**src/rtl/cs_window_approx.sv**
```systemverilog
// cs_window_approx
//   Sliding-window "computational system" block. Keeps the last N accepted
//   samples and their running sum. It finds the approximate average X_appr,
//   the largest window sample x with N*x <= Sum. Per sample it outputs either
//   floor((Sum + N*X_appr) / (N-1)) or X_appr.
//   Pipeline: accept edge (window/sum update) -> stage 1 (X_appr search,
//   registered) -> stage 2 (output arithmetic, registered). Latency is 2 edges.
//
// Ports
//   clk        rising-edge clock
//   reset      asynchronous active-high reset
//   in_valid   x/mode are accepted on a rising edge while high
//   x          sample, W bits
//   mode       captured with the sample: 0 = CS result, 1 = X_appr
//   flush      synchronous clear of window, sum, fill count and pipeline
//   y          result, W+2 bits, holds its value between results
//   out_valid  one-cycle pulse per qualified result
//
// Handshake: there is no back-pressure. A sample is taken on every rising
// edge where in_valid=1 and flush=0. Each taken sample that leaves the window
// full yields exactly one out_valid pulse two edges later. flush dominates
// in_valid.

module cs_window_approx #(
    parameter int W = 8,
    parameter int N = 9
) (
    input  logic         clk,
    input  logic         reset,
    input  logic         in_valid,
    input  logic [W-1:0] x,
    input  logic         mode,
    input  logic         flush,
    output logic [W+1:0] y,
    output logic         out_valid
);

    localparam int SHIFT  = $clog2(N - 1);
    localparam int SUM_W  = W + $clog2(N);
    localparam int FILL_W = $clog2(N + 1);

    // Dividing by N-1 is done with a shift, so N-1 has to be a power of two.
    generate
        if (N < 3 || ((N - 1) & (N - 2)) != 0) begin : g_bad_n
            $fatal(1, "cs_window_approx: N-1 must be a power of two and N >= 3");
        end
    endgenerate

    localparam logic [SUM_W-1:0] N_S  = SUM_W'(N);
    localparam logic [SUM_W:0]   N_S1 = (SUM_W + 1)'(N);
    localparam logic [FILL_W-1:0] FILL_FULL = FILL_W'(N);
    localparam logic [FILL_W-1:0] FILL_LAST = FILL_W'(N - 1);

    // ------------------------------------------------------------------
    // Stage 0: window, running sum, fill count
    // ------------------------------------------------------------------
    logic [W-1:0]      win [N];   // win[0] newest, win[N-1] oldest
    logic [SUM_W-1:0]  sum;
    logic [FILL_W-1:0] fill;
    logic              acc_v;     // accepted sample left the window full
    logic              acc_mode;

    always_ff @(posedge clk or posedge reset) begin
        if (reset) begin
            for (int i = 0; i < N; i++) win[i] <= '0;
            sum      <= '0;
            fill     <= '0;
            acc_v    <= 1'b0;
            acc_mode <= 1'b0;
        end else if (flush) begin
            // Empty slots must read as 0 so the sum stays exact while refilling.
            for (int i = 0; i < N; i++) win[i] <= '0;
            sum      <= '0;
            fill     <= '0;
            acc_v    <= 1'b0;
            acc_mode <= 1'b0;
        end else begin
            acc_v <= 1'b0;
            if (in_valid) begin
                win[0] <= x;
                for (int i = 1; i < N; i++) win[i] <= win[i-1];
                // Modular subtract/add: the true sum always fits SUM_W bits.
                sum <= sum - SUM_W'(win[N-1]) + SUM_W'(x);
                if (fill != FILL_FULL) fill <= fill + 1'b1;
                acc_v    <= (fill >= FILL_LAST);
                acc_mode <= mode;
            end
        end
    end

    // ------------------------------------------------------------------
    // Stage 1: X_appr = max slot with N*slot <= Sum (0 if none qualifies)
    // ------------------------------------------------------------------
    logic [W-1:0] x_appr;

    always_comb begin
        x_appr = '0;
        for (int i = 0; i < N; i++) begin
            if ((N_S * SUM_W'(win[i])) <= sum && win[i] > x_appr) begin
                x_appr = win[i];
            end
        end
    end

    logic              s1_v;
    logic [W-1:0]      s1_x;
    logic [SUM_W-1:0]  s1_sum;
    logic              s1_mode;

    always_ff @(posedge clk or posedge reset) begin
        if (reset) begin
            s1_v    <= 1'b0;
            s1_x    <= '0;
            s1_sum  <= '0;
            s1_mode <= 1'b0;
        end else if (flush) begin
            s1_v <= 1'b0;
        end else begin
            s1_v <= acc_v;
            if (acc_v) begin
                s1_x    <= x_appr;
                s1_sum  <= sum;
                s1_mode <= acc_mode;
            end
        end
    end

    // ------------------------------------------------------------------
    // Stage 2: output arithmetic. Sum + N*X_appr <= 2*Sum, so one extra bit
    // is enough before the divide-by-(N-1) shift.
    // ------------------------------------------------------------------
    logic [SUM_W:0] cs_sum;
    logic [W+1:0]   cs_y;

    assign cs_sum = (SUM_W + 1)'(s1_sum) + N_S1 * (SUM_W + 1)'(s1_x);
    assign cs_y   = (W + 2)'(cs_sum >> SHIFT);

    always_ff @(posedge clk or posedge reset) begin
        if (reset) begin
            y         <= '0;
            out_valid <= 1'b0;
        end else if (flush) begin
            out_valid <= 1'b0;
        end else begin
            out_valid <= s1_v;
            if (s1_v) begin
                y <= s1_mode ? (W + 2)'(s1_x) : cs_y;
            end
        end
    end

endmodule
```
**config.mk**
```make
export PLATFORM = asap7
export DESIGN_NAME = cs_window_approx
export DESIGN_NICKNAME = d
export VERILOG_FILES = /design/src/rtl/cs_window_approx.sv
export SDC_FILE = /design/constraint.sdc
export NUM_CORES = 1
export LEC_CHECK = 0
export ABC_AREA = 1
export BUFFER_PORTS_ARGS = -buffer_cell BUFx4_ASAP7_75t_R
export CAP_MARGIN = 20
export CORE_UTILIZATION = 42
export CORNER = BC
export DETAILED_ROUTE_END_ITERATION = 16
export PLACE_DENSITY_LB_ADDON = 0.1
export SETUP_SLACK_MARGIN = 5.0
export SYNTH_ARGS = -nofsm -noshare
export SYNTH_HDL_FRONTEND = slang
export SYNTH_SLANG_ARGS = --single-unit
```
**constraint.sdc**
```tcl
# times in ps, capacitances in fF
create_clock -name clk -period 1200 [get_ports clk]
set_input_delay 120 -clock clk [delete_from_list [all_inputs] [get_ports clk]]
set_output_delay 120 -clock clk [all_outputs]
set_load 5 [all_outputs]
```
==> results of run 1 <==
stage by stage:
stage                     hold slack [ps]  instances  setup slack [ps]
after global placement              37.95       2548            -78.59
after floorplan                     36.87       2149            -144.8
after detailed placement            38.28       2550            -91.52
final                               38.24       2638            -74.22
after CTS                           38.47       2605            -70.16
after global routing                39.83       2638            -123.5
cell usage after synthesis (9+ instances only):
library cell	n
AND2x2	23
AND3x1	10
AO21x1	64
AO221x1	15
AO22x1	96
AOI21x1	229
AOI22x1	15
BUFx2	79
BUFx3	19
BUFx6f	19
DFFASRHQNx1	123
FAx1	59
INVx1	309
MAJx2	21
NAND2x1	162
NAND2x2	12
NAND3x1	115
NOR2x1	226
NOR3x1	19
OA21x2	26
OA22x2	12
OAI21x1	209
OAI22x1	9
XNOR2x2	19
XOR2x2	66
cell type report:
| cell class | count | area, sq um | area share, % |
|---|---|---|---|
| well taps | 178 | 5.190 | 1.751 |
| multi-input cells | 1454 | 177.6 | 59.91 |
| inverters | 319 | 14.24 | 4.804 |
| clock buffers | 18 | 5.482 | 1.849 |
| flip-flops and latches | 123 | 46.63 | 15.73 |
| clock inverters | 14 | 1.983 | 0.6687 |
| tie cells | 123 | 5.380 | 1.814 |
| repair buffers | 409 | 39.98 | 13.48 |
layer usage:
| metal | wire length [um] | global-route usage (%) |
|---|---|---|
| M2 | 2539 | 26.33 |
| M3 | 3284 | 23.69 |
| M4 | 366 | 1.428 |
| M5 | 60 | 1.180 |
| M6 | 0 | 0 |
| M7 | 0 | 0 |
worst max path at each step:
stage,to,cells past startpoint,from,slack (ps)
3_3_place_gp,s1_x[7],80,win[70],-79
6_report,s1_x[4],77,win[67],-74
3_5_place_dp,s1_x[4],76,win[70],-92
2_1_floorplan,s1_x[4],73,win[70],-145
4_1_cts,s1_x[4],79,win[67],-70
5_1_grt,s1_x[4],82,win[67],-123
cells by family (layout without fill, tap and decap cells):
group                      count (synthesis)  count (layout)
AOI/OAI and AO/OA                        694             694
buffers and inverters                    449             760
and+or+nand+nor                          591             591
DFF                                      123             123
adders and majority gates                 80              80
xor gates and xnor gates                  89              89
other                                      1             123
worst max-delay path: cells and delay by family (launching register included):
kind / cells / cell delay, ps
AOI/OAI and AO/OA: 22 / 330
DFF: 1 / 52
xor gates and xnor gates: 2 / 48
buffers and inverters: 16 / 281
and+or+nand+nor: 36 / 481
adders and majority gates: 1 / 37
cell usage in the layout (no fill, tap or decap), drive strengths merged, types with 23 or more instances in the layout:
cell type  instances
FA                59
OAI21            209
TIEHI            123
NAND3            120
INV              330
OA21              26
AO22              96
NAND2            174
AO21              64
NOR2             233
XOR2              68
BUF              427
DFFASRHQN        123
AND2              23
AOI21            229
power by group through the flow:
stage          logic [mW]  registers, mW  clock network, mW
2_1_floorplan        1.89          0.119                  0
3_3_place_gp         2.47          0.121                  0
4_1_cts              2.53          0.119              0.231
5_1_grt              2.71          0.120              0.237
3_5_place_dp         2.48          0.121                  0
6_report             2.59          0.119              0.229
sequential cells by signal, indices dropped and copies added (netlist names), 4 cells and up:
signal  count
fill        4
s1_sum     12
sum        12
y          10
s1_x        8
win        72
timing repair:
action,CTS,global route
gates resized for setup,17,42
pin swaps,21,63
cloned,6,7
setup endpoints to repair,8,8
setup buffers,17,26
hold buffers,0,0
endpoints found under the hold margin,0,0
==> out/metrics.cfg, run 1 <==
[timing]
finalCriticalPeriod_ps = 1274
rsz0062_at_grt = yes
clock_skew_ps = 5.099
slew_violations = 0
finalCritPeriodShare_pct = 106.2
worst_slew_pin_slew_ps = 270.7
hold_viol = 0
fmax_mhz = 784.8
fin_setup_tns_ps = -582.3
relSlewSlack_pct = 15.41
timing.final.ws_setup_ps = -74.22
setup_violations = 8

[detailed_routing]
routed_via_density = 7.268
drt_iter0_drc = 275
finalWirelength_um = 6251
ant_nets = 0
vias = 19170
drc_errors = 0
wl_per_cell_um = 2.370
drtPass1Iterations = 4

[min_path]
min_from = y[1]
holdPathEnd = y[1]
hp-class = register to register
min_path_cells = 1

[finish]
area_growth_pct = 19.62
fillers = 3157
fin_area_sq_um = 296.5
finalNetCount = 2519
drive_gt1_share_pct = 27.93
postLayoutCoreUtil_pct = 50.89
diodes = 0

[floorplan]
fp.dieH_um = 26.29
core_area_sq_um = 582.6
die_w_um = 26.29
die_area_sq_um = 691.3
initial_utilization_pct = 42.54
fp-row-count = 89
design.portCount = 24

[power]
intPower_mw = 1.347
power_density_nw_per_um2 = 9894
total_power_mw = 2.934
combPwrFrac_pct = 88.1
p_leak_nw = 195.9
irDropWorstVdd_mv = 3.132
switchingPower_mw = 1.586
seqPwrFrac_pct = 4.1
swShare_pct = 54.06
p_clk_share_pct = 7.8

[synthesis]
synthFlopType = DFFASRHQNx1
ys_seq_area_share_pct = 18.81
synth_comb_area_leader = compound AO/OA/AOI/OAI gates
syn_area_sq_um = 247.9
yosys.area_share.simple_pct = 25.69
synth-xor-area-share_pct = 5.782
syn_avg_cell_area_sq_um = 0.1223
synth_compound_area_share_pct = 33.05
synthAdderAreaFrac_pct = 5.970
synthCells = 2027
async_flop_share_pct = 100.0
synthTopCellsByArea = DFFASRHQNx1, AOI21x1, OAI21x1
synth.distinct_cells = 44
synth_top_area_share_pct = 18.81
ys_seq_elements = 123
yosys.area.top_type = DFFASRHQNx1
ys_warn_count = 1

[clock_network]
cts_num_sinks = 123
clkTransAtPathRegs_ps = 10
clockBufferDepth = 2
cts_max_level = 4
cts_tree = built
cts_buffers = 17
clkLatencyLatePin_ps = 62
cts_root_buffer = BUFx8

[placed_design]
gp_congestion = 0.5793
hpwl_um = 4852
io_buffers = 23
placed_area_sq_um = 280.1

[flow_run]
cap_viol_max_count = 0

[worst_setup_path]
r2r_start = win[67]
path_max_fanout = 9
rrSetupSlack_ps = -74
slowest_stage = DFFASRHQNx1
cpPeakStageDelay_ps = 52
r2r-end = s1_x[4]
cp.arrival_ps = 1319
required_ps = 1245
start_kind = register
crit_type = register to register
ff2ff_path_depth = 77
endpoint_kind = register

[status]
status = finished, violations left
violations = negative setup slack

[global_route]
grt_usage_pct = 10.93
grt_max_degree = 89
grt_pass1_wl_um = 9596
first_global_vias = 17510
grt_overflow = 0

Power figures use the tool's default switching activity.
==> run 2, diff against run 1 <==
- ABC_AREA: 1 -> unset
==> out/metrics.cfg, run 2 <==
[worst_setup_path]
cpPeakStageDelay_ps = 43
cp-endpoint = s1_x[4]
required_ps = 1258
path_max_fanout = 8
crit_type = register to register
rrSetupSlack_ps = -111
endpoint_kind = register
crit_path_frequent_cell = AO221x1
slowest_stage = DFFASRHQNx1
ff2ff_path_depth = 54
r2r-end = s1_x[4]
r2r_start = win[69]
start_kind = register
cp-startpoint = win[69]
cp.arrival_ps = 1369

[finish]
regMostFlops = win
postLayoutCoreUtil_pct = 49.52
final_cell_mix = BUFx3, NAND2x1, INVx1
area_growth_pct = 16.15
largest_registers = win: 72 flops, s1_sum: 12 flops, sum: 12 flops
finalNetCount = 2094
final_common_cell = BUFx3
drive_gt1_share_pct = 45.82
largest_reg_flops = 72
diodes = 0

[timing]
fin_setup_tns_ps = -861.6
clock_skew_ps = 9.534
finalCriticalPeriod_ps = 1311
worst_slew_pin_slew_ps = 232.5
rsz0062_at_grt = yes
relSlewSlack_pct = 27.33
fmax_mhz = 762.5
timing.final.ws_setup_ps = -111.4
setup_violations = 8
hold_viol = 0
slew_violations = 0
finalCritPeriodShare_pct = 109.3

[placed_design]
io_buffers = 23
hpwl_um = 4125
gp_congestion = 0.5833

[synthesis]
synth.most_common_cell = NAND2x1
ys_warn_count = 1
async_flop_share_pct = 100.0
yosys.area.top_type = DFFASRHQNx1
synth_top_area_share_pct = 21.57
synth.distinct_cells = 52
syn_avg_cell_area_sq_um = 0.1264
synthCells = 1710
syn_area_sq_um = 216.2
ys_seq_area_share_pct = 21.57
synthFlopType = DFFASRHQNx1
netlist_top_cells_count = NAND2x1, INVx1, OA211x2
synthTopCellsByArea = DFFASRHQNx1, NAND2x1, OA211x2
ys_seq_elements = 123

[floorplan]
fp.dieH_um = 24.69
die_w_um = 24.69
initial_utilization_pct = 42.63
core_area_sq_um = 507.0
design.portCount = 24
die_area_sq_um = 609.4
fp-row-count = 83

[detailed_routing]
finalWirelength_um = 5548
wl_per_cell_um = 2.522
drtPass1Iterations = 4
drt_iter0_drc = 326
routed_via_density = 7.845
vias = 17260
ant_nets = 0
drc_errors = 0

[clock_network]
cts_buffers = 17
cts_root_buffer = BUFx8
cts_num_sinks = 123
clkLatencyLatePin_ps = 64
clkTransAtPathRegs_ps = 10
holdBufCountCts = 0
cts_max_level = 4
clockBufferDepth = 2
cts_tree = built

[flow_run]
cap_viol_max_count = 0

[min_path]
hp-class = register to register

[status]
status = finished, violations left
violations = negative setup slack

[global_route]
grt_overflow = 0
grt_usage_pct = 10.99
grt_pass1_wl_um = 8418
first_global_vias = 15300
grt_max_degree = 90

run 2: cell types whose count changed after synthesis, moves of 78 or more:
cell / previous run / this run
OA211x2: 8 / 129
AO22x1: 96 / 17
NOR2x1: 226 / 55
NAND3x1: 115 / 12
MAJx2: 21 / 99
INVx1: 309 / 168
AOI21x1: 229 / 31
OAI21x1: 209 / 32
run 2: worst min-delay path by stage:
| stage | startpoint | end | slack, ps | depth (start not counted) |
|---|---|---|---|---|
| final | y[8] | y[8] | 39 | 1 |
| after global routing | y[9] | y[9] | 40 | 1 |
| after CTS | y[8] | y[8] | 39 | 1 |
| after detailed placement | y[8] | y[8] | 39 | 1 |
| after global placement | y[8] | y[8] | 38 | 1 |
| after floorplan | y[8] | y[8] | 37 | 1 |
run 2: logic make-up (layout without fill, tap and decap cells):
family	count (synthesis)	count (layout)	synth area share [%]
AND/OR/NAND/NOR	543	543	23.23
XOR/XNOR	89	89	6.610
adder cells (fa/ha/maj)	158	158	11.58
buffers and inverters	310	510	9.045
other	1	123	0.02023
AO/OA/AOI/OAI	486	488	27.94
flip-flops	123	123	21.57
run 2: stage by stage:
step	std cells	setup slack (ps)	area (sq um)	hold slack (ps)
after CTS	2193	-104.7	249.7	38.86
after global routing	2200	-140.8	251.1	40.04
after global placement	2143	-105.9	240.6	38.04
after floorplan	1832	-165.6	221.8	36.87
final	2200	-111.4	251.1	38.72
after detailed placement	2143	-117.8	240.6	38.64
run 2: cell type report:
cell class,count,area (sq um)
Multi-Input combinational cell,1278,150.9
Sequential cell,123,46.63
Tie cell,123,5.380
Clock inverter,12,1.283
Clock buffer,19,5.657
Fill cell,2700,256.0
Timing Repair Buffer,308,28.81
Inverter,171,7.596
Tap cell,166,4.841
run 2: worst max-delay path: cells and delay by family (launching register included):
| kind | cells | cell delay (ps) |
|---|---|---|
| AND/OR/NAND/NOR | 19 | 459 |
| adder cells (fa/ha/maj) | 1 | 33 |
| buffers and inverters | 8 | 145 |
| flip-flops | 1 | 43 |
| AO/OA/AOI/OAI | 25 | 588 |
| XOR/XNOR | 1 | 24 |
run 2: per-layer routing:
metal | part of all wire [%] | global-route usage (%) | up-vias | wire (um)
M1 | - | - | 6328 | -
M2 | 40 | 25.74 | 10010 | 2226
M3 | 52 | 23.69 | 848 | 2891
M4 | 6.4 | 1.758 | 74 | 356
M5 | 1.3 | 1.965 | 0 | 74
M6 | 0 | 0 | 0 | 0
M7 | 0 | 0 | - | 0
run 2: repair_timing:
item / CTS / global route
pin swaps: 17 / 17
cloned: 5 / 1
setup buffers: 14 / 5
setup endpoints to repair: 8 / 8
gates resized for setup: 14 / 9
Power of run 2 is left out: the tool's default activity adds up to more than one toggle a clock period on the data nets, which glitch-free logic cannot reach.
==> run 3, diff against run 2 <==
- SKIP_LAST_GASP: unset -> 1
==> out/metrics.cfg, run 3 (same netlist as run 2, synthesis figures left out) <==
[global_route]
grt_usage_pct = 10.99
gr-max-usage-layer = M2
grt_max_degree = 90
first_global_vias = 15300
gr-usage-m4_pct = 1.758
grt_overflow = 0
use_m3_pct = 23.69
grtUsagem2_pct = 25.74
grt_pass1_wl_um = 8418

[clock_network]
cts_max_level = 4
holdBufCountCts = 0
cts_buffers = 17
clkLatencyLatePin_ps = 64
cts_num_sinks = 123
clockBufferDepth = 2
clkTransAtPathRegs_ps = 10
cts_tree = built
cts_root_buffer = BUFx8

[worst_setup_path]
r2r_start = win[69]
crit_path_frequent_cell = OA21x2
start_kind = register
slowest_stage = DFFASRHQNx1
cp.arrival_ps = 1369
cpPeakStageDelay_ps = 43
path_max_fanout = 24
cp-startpoint = win[69]
crit_type = register to register
endpoint_kind = register
required_ps = 1258

[placed_design]
dp.cells = 2143
gp_congestion = 0.5833
hpwl_um = 4125
place_worst_setup_slack_ps = -117.8
io_buffers = 23

[finish]
regMostFlops = win
postLayoutCoreUtil_pct = 49.43
final_common_cell = BUFx3
largest_registers = win: 72 flops, s1_sum: 12 flops, sum: 12 flops
layout.cells.non_filler = 2198
final_cell_mix = BUFx3, NAND2x1, INVx1
drive_gt1_share_pct = 45.67
diodes = 0
largest_reg_flops = 72
area_growth_pct = 15.94
finalNetCount = 2092

[floorplan]
core_area_sq_um = 507.0
die_w_um = 24.69
design.portCount = 24
die_area_sq_um = 609.4
fp.dieH_um = 24.69
initial_utilization_pct = 42.63
fp-row-count = 83

[timing]
slew_violations = 0
worst_slew_pin_slew_ps = 230.8
fmax_mhz = 762.4
finalCriticalPeriod_ps = 1312
clock_skew_ps = 9.675
relSlewSlack_pct = 27.88
rsz0062_at_grt = yes
hold_viol = 0
fin_setup_tns_ps = -864.2
timing.final.ws_setup_ps = -111.7
finalCritPeriodShare_pct = 109.3
setup_violations = 8

[min_path]
min_from = y[8]
hp-class = register to register

[detailed_routing]
ant_nets = 0
drt_iter0_drc = 383
drtPass1Iterations = 4
routed_via_density = 7.817
wl_per_cell_um = 2.512
drc_errors = 0
vias = 17180
finalWirelength_um = 5522

[status]
violations = negative setup slack
status = finished, violations left

[flow_run]
cap_viol_max_count = 0

[run 3: worst max-delay path: cells and delay by family (launching register included)]
kind                     cells  cell delay (ps)
AO/OA/AOI/OAI               28              638
XOR/XNOR                     1               30
adder cells (fa/ha/maj)      2               54
buffers and inverters        8              152
flip-flops                   1               43
AND/OR/NAND/NOR             15              367
[run 3: routing by layer]
layer  wire (um)  vias to the layer above  share of wire (%)
M1             -                     6325                  -
M2          2211                     9967                 40
M3          2870                      826                 52
M4           367                       64                6.6
M5            72                        0                1.3
M6             0                        0                  0
M7             0                        -                  0
[run 3: per-stage QoR]
stage | cell area, sq um | hold slack [ps]
finish | 250.6 | 38.72
CTS | 249.7 | 38.86
global placement | 240.6 | 38.04
floorplan | 221.8 | 36.87
detailed placement | 240.6 | 38.64
global route | 250.6 | 40.04
[run 3: repair_timing]
item | in CTS | in global routing
endpoints found under the setup margin | 8 | 8
gates resized for setup | 13 | 3
endpoints found under the hold margin | 0 | 0
setup buffers | 14 | 4
pin swaps | 17 | 5
cloned | 5 | 0
[run 3: final cells by class]
class | instances | area [sq um]
fill | 2696 | 256.4
multi-input combinational | 1278 | 150.8
clock inverter | 12 | 1.283
sequential | 123 | 46.63
timing repair buffer | 306 | 28.43
clock buffer | 19 | 5.657
inverter | 171 | 7.596
tap | 166 | 4.841
tie | 123 | 5.380
[run 3: final timing paths]
| kind | slack, ps | endpoint | depth (start not counted) |
|---|---|---|---|
| max | -112 | s1_x[4] | 54 |
| min | 39 | y[8] | 1 |
| max reg2reg | -112 | s1_x[4] | 54 |
| min reg2reg | 39 | y[8] | 1 |
| max in group asynchronous | 1010 | win[46] | 3 |
| min in group asynchronous | 75 | fill[2] | 2 |
Power of run 3 is left out for the same reason.
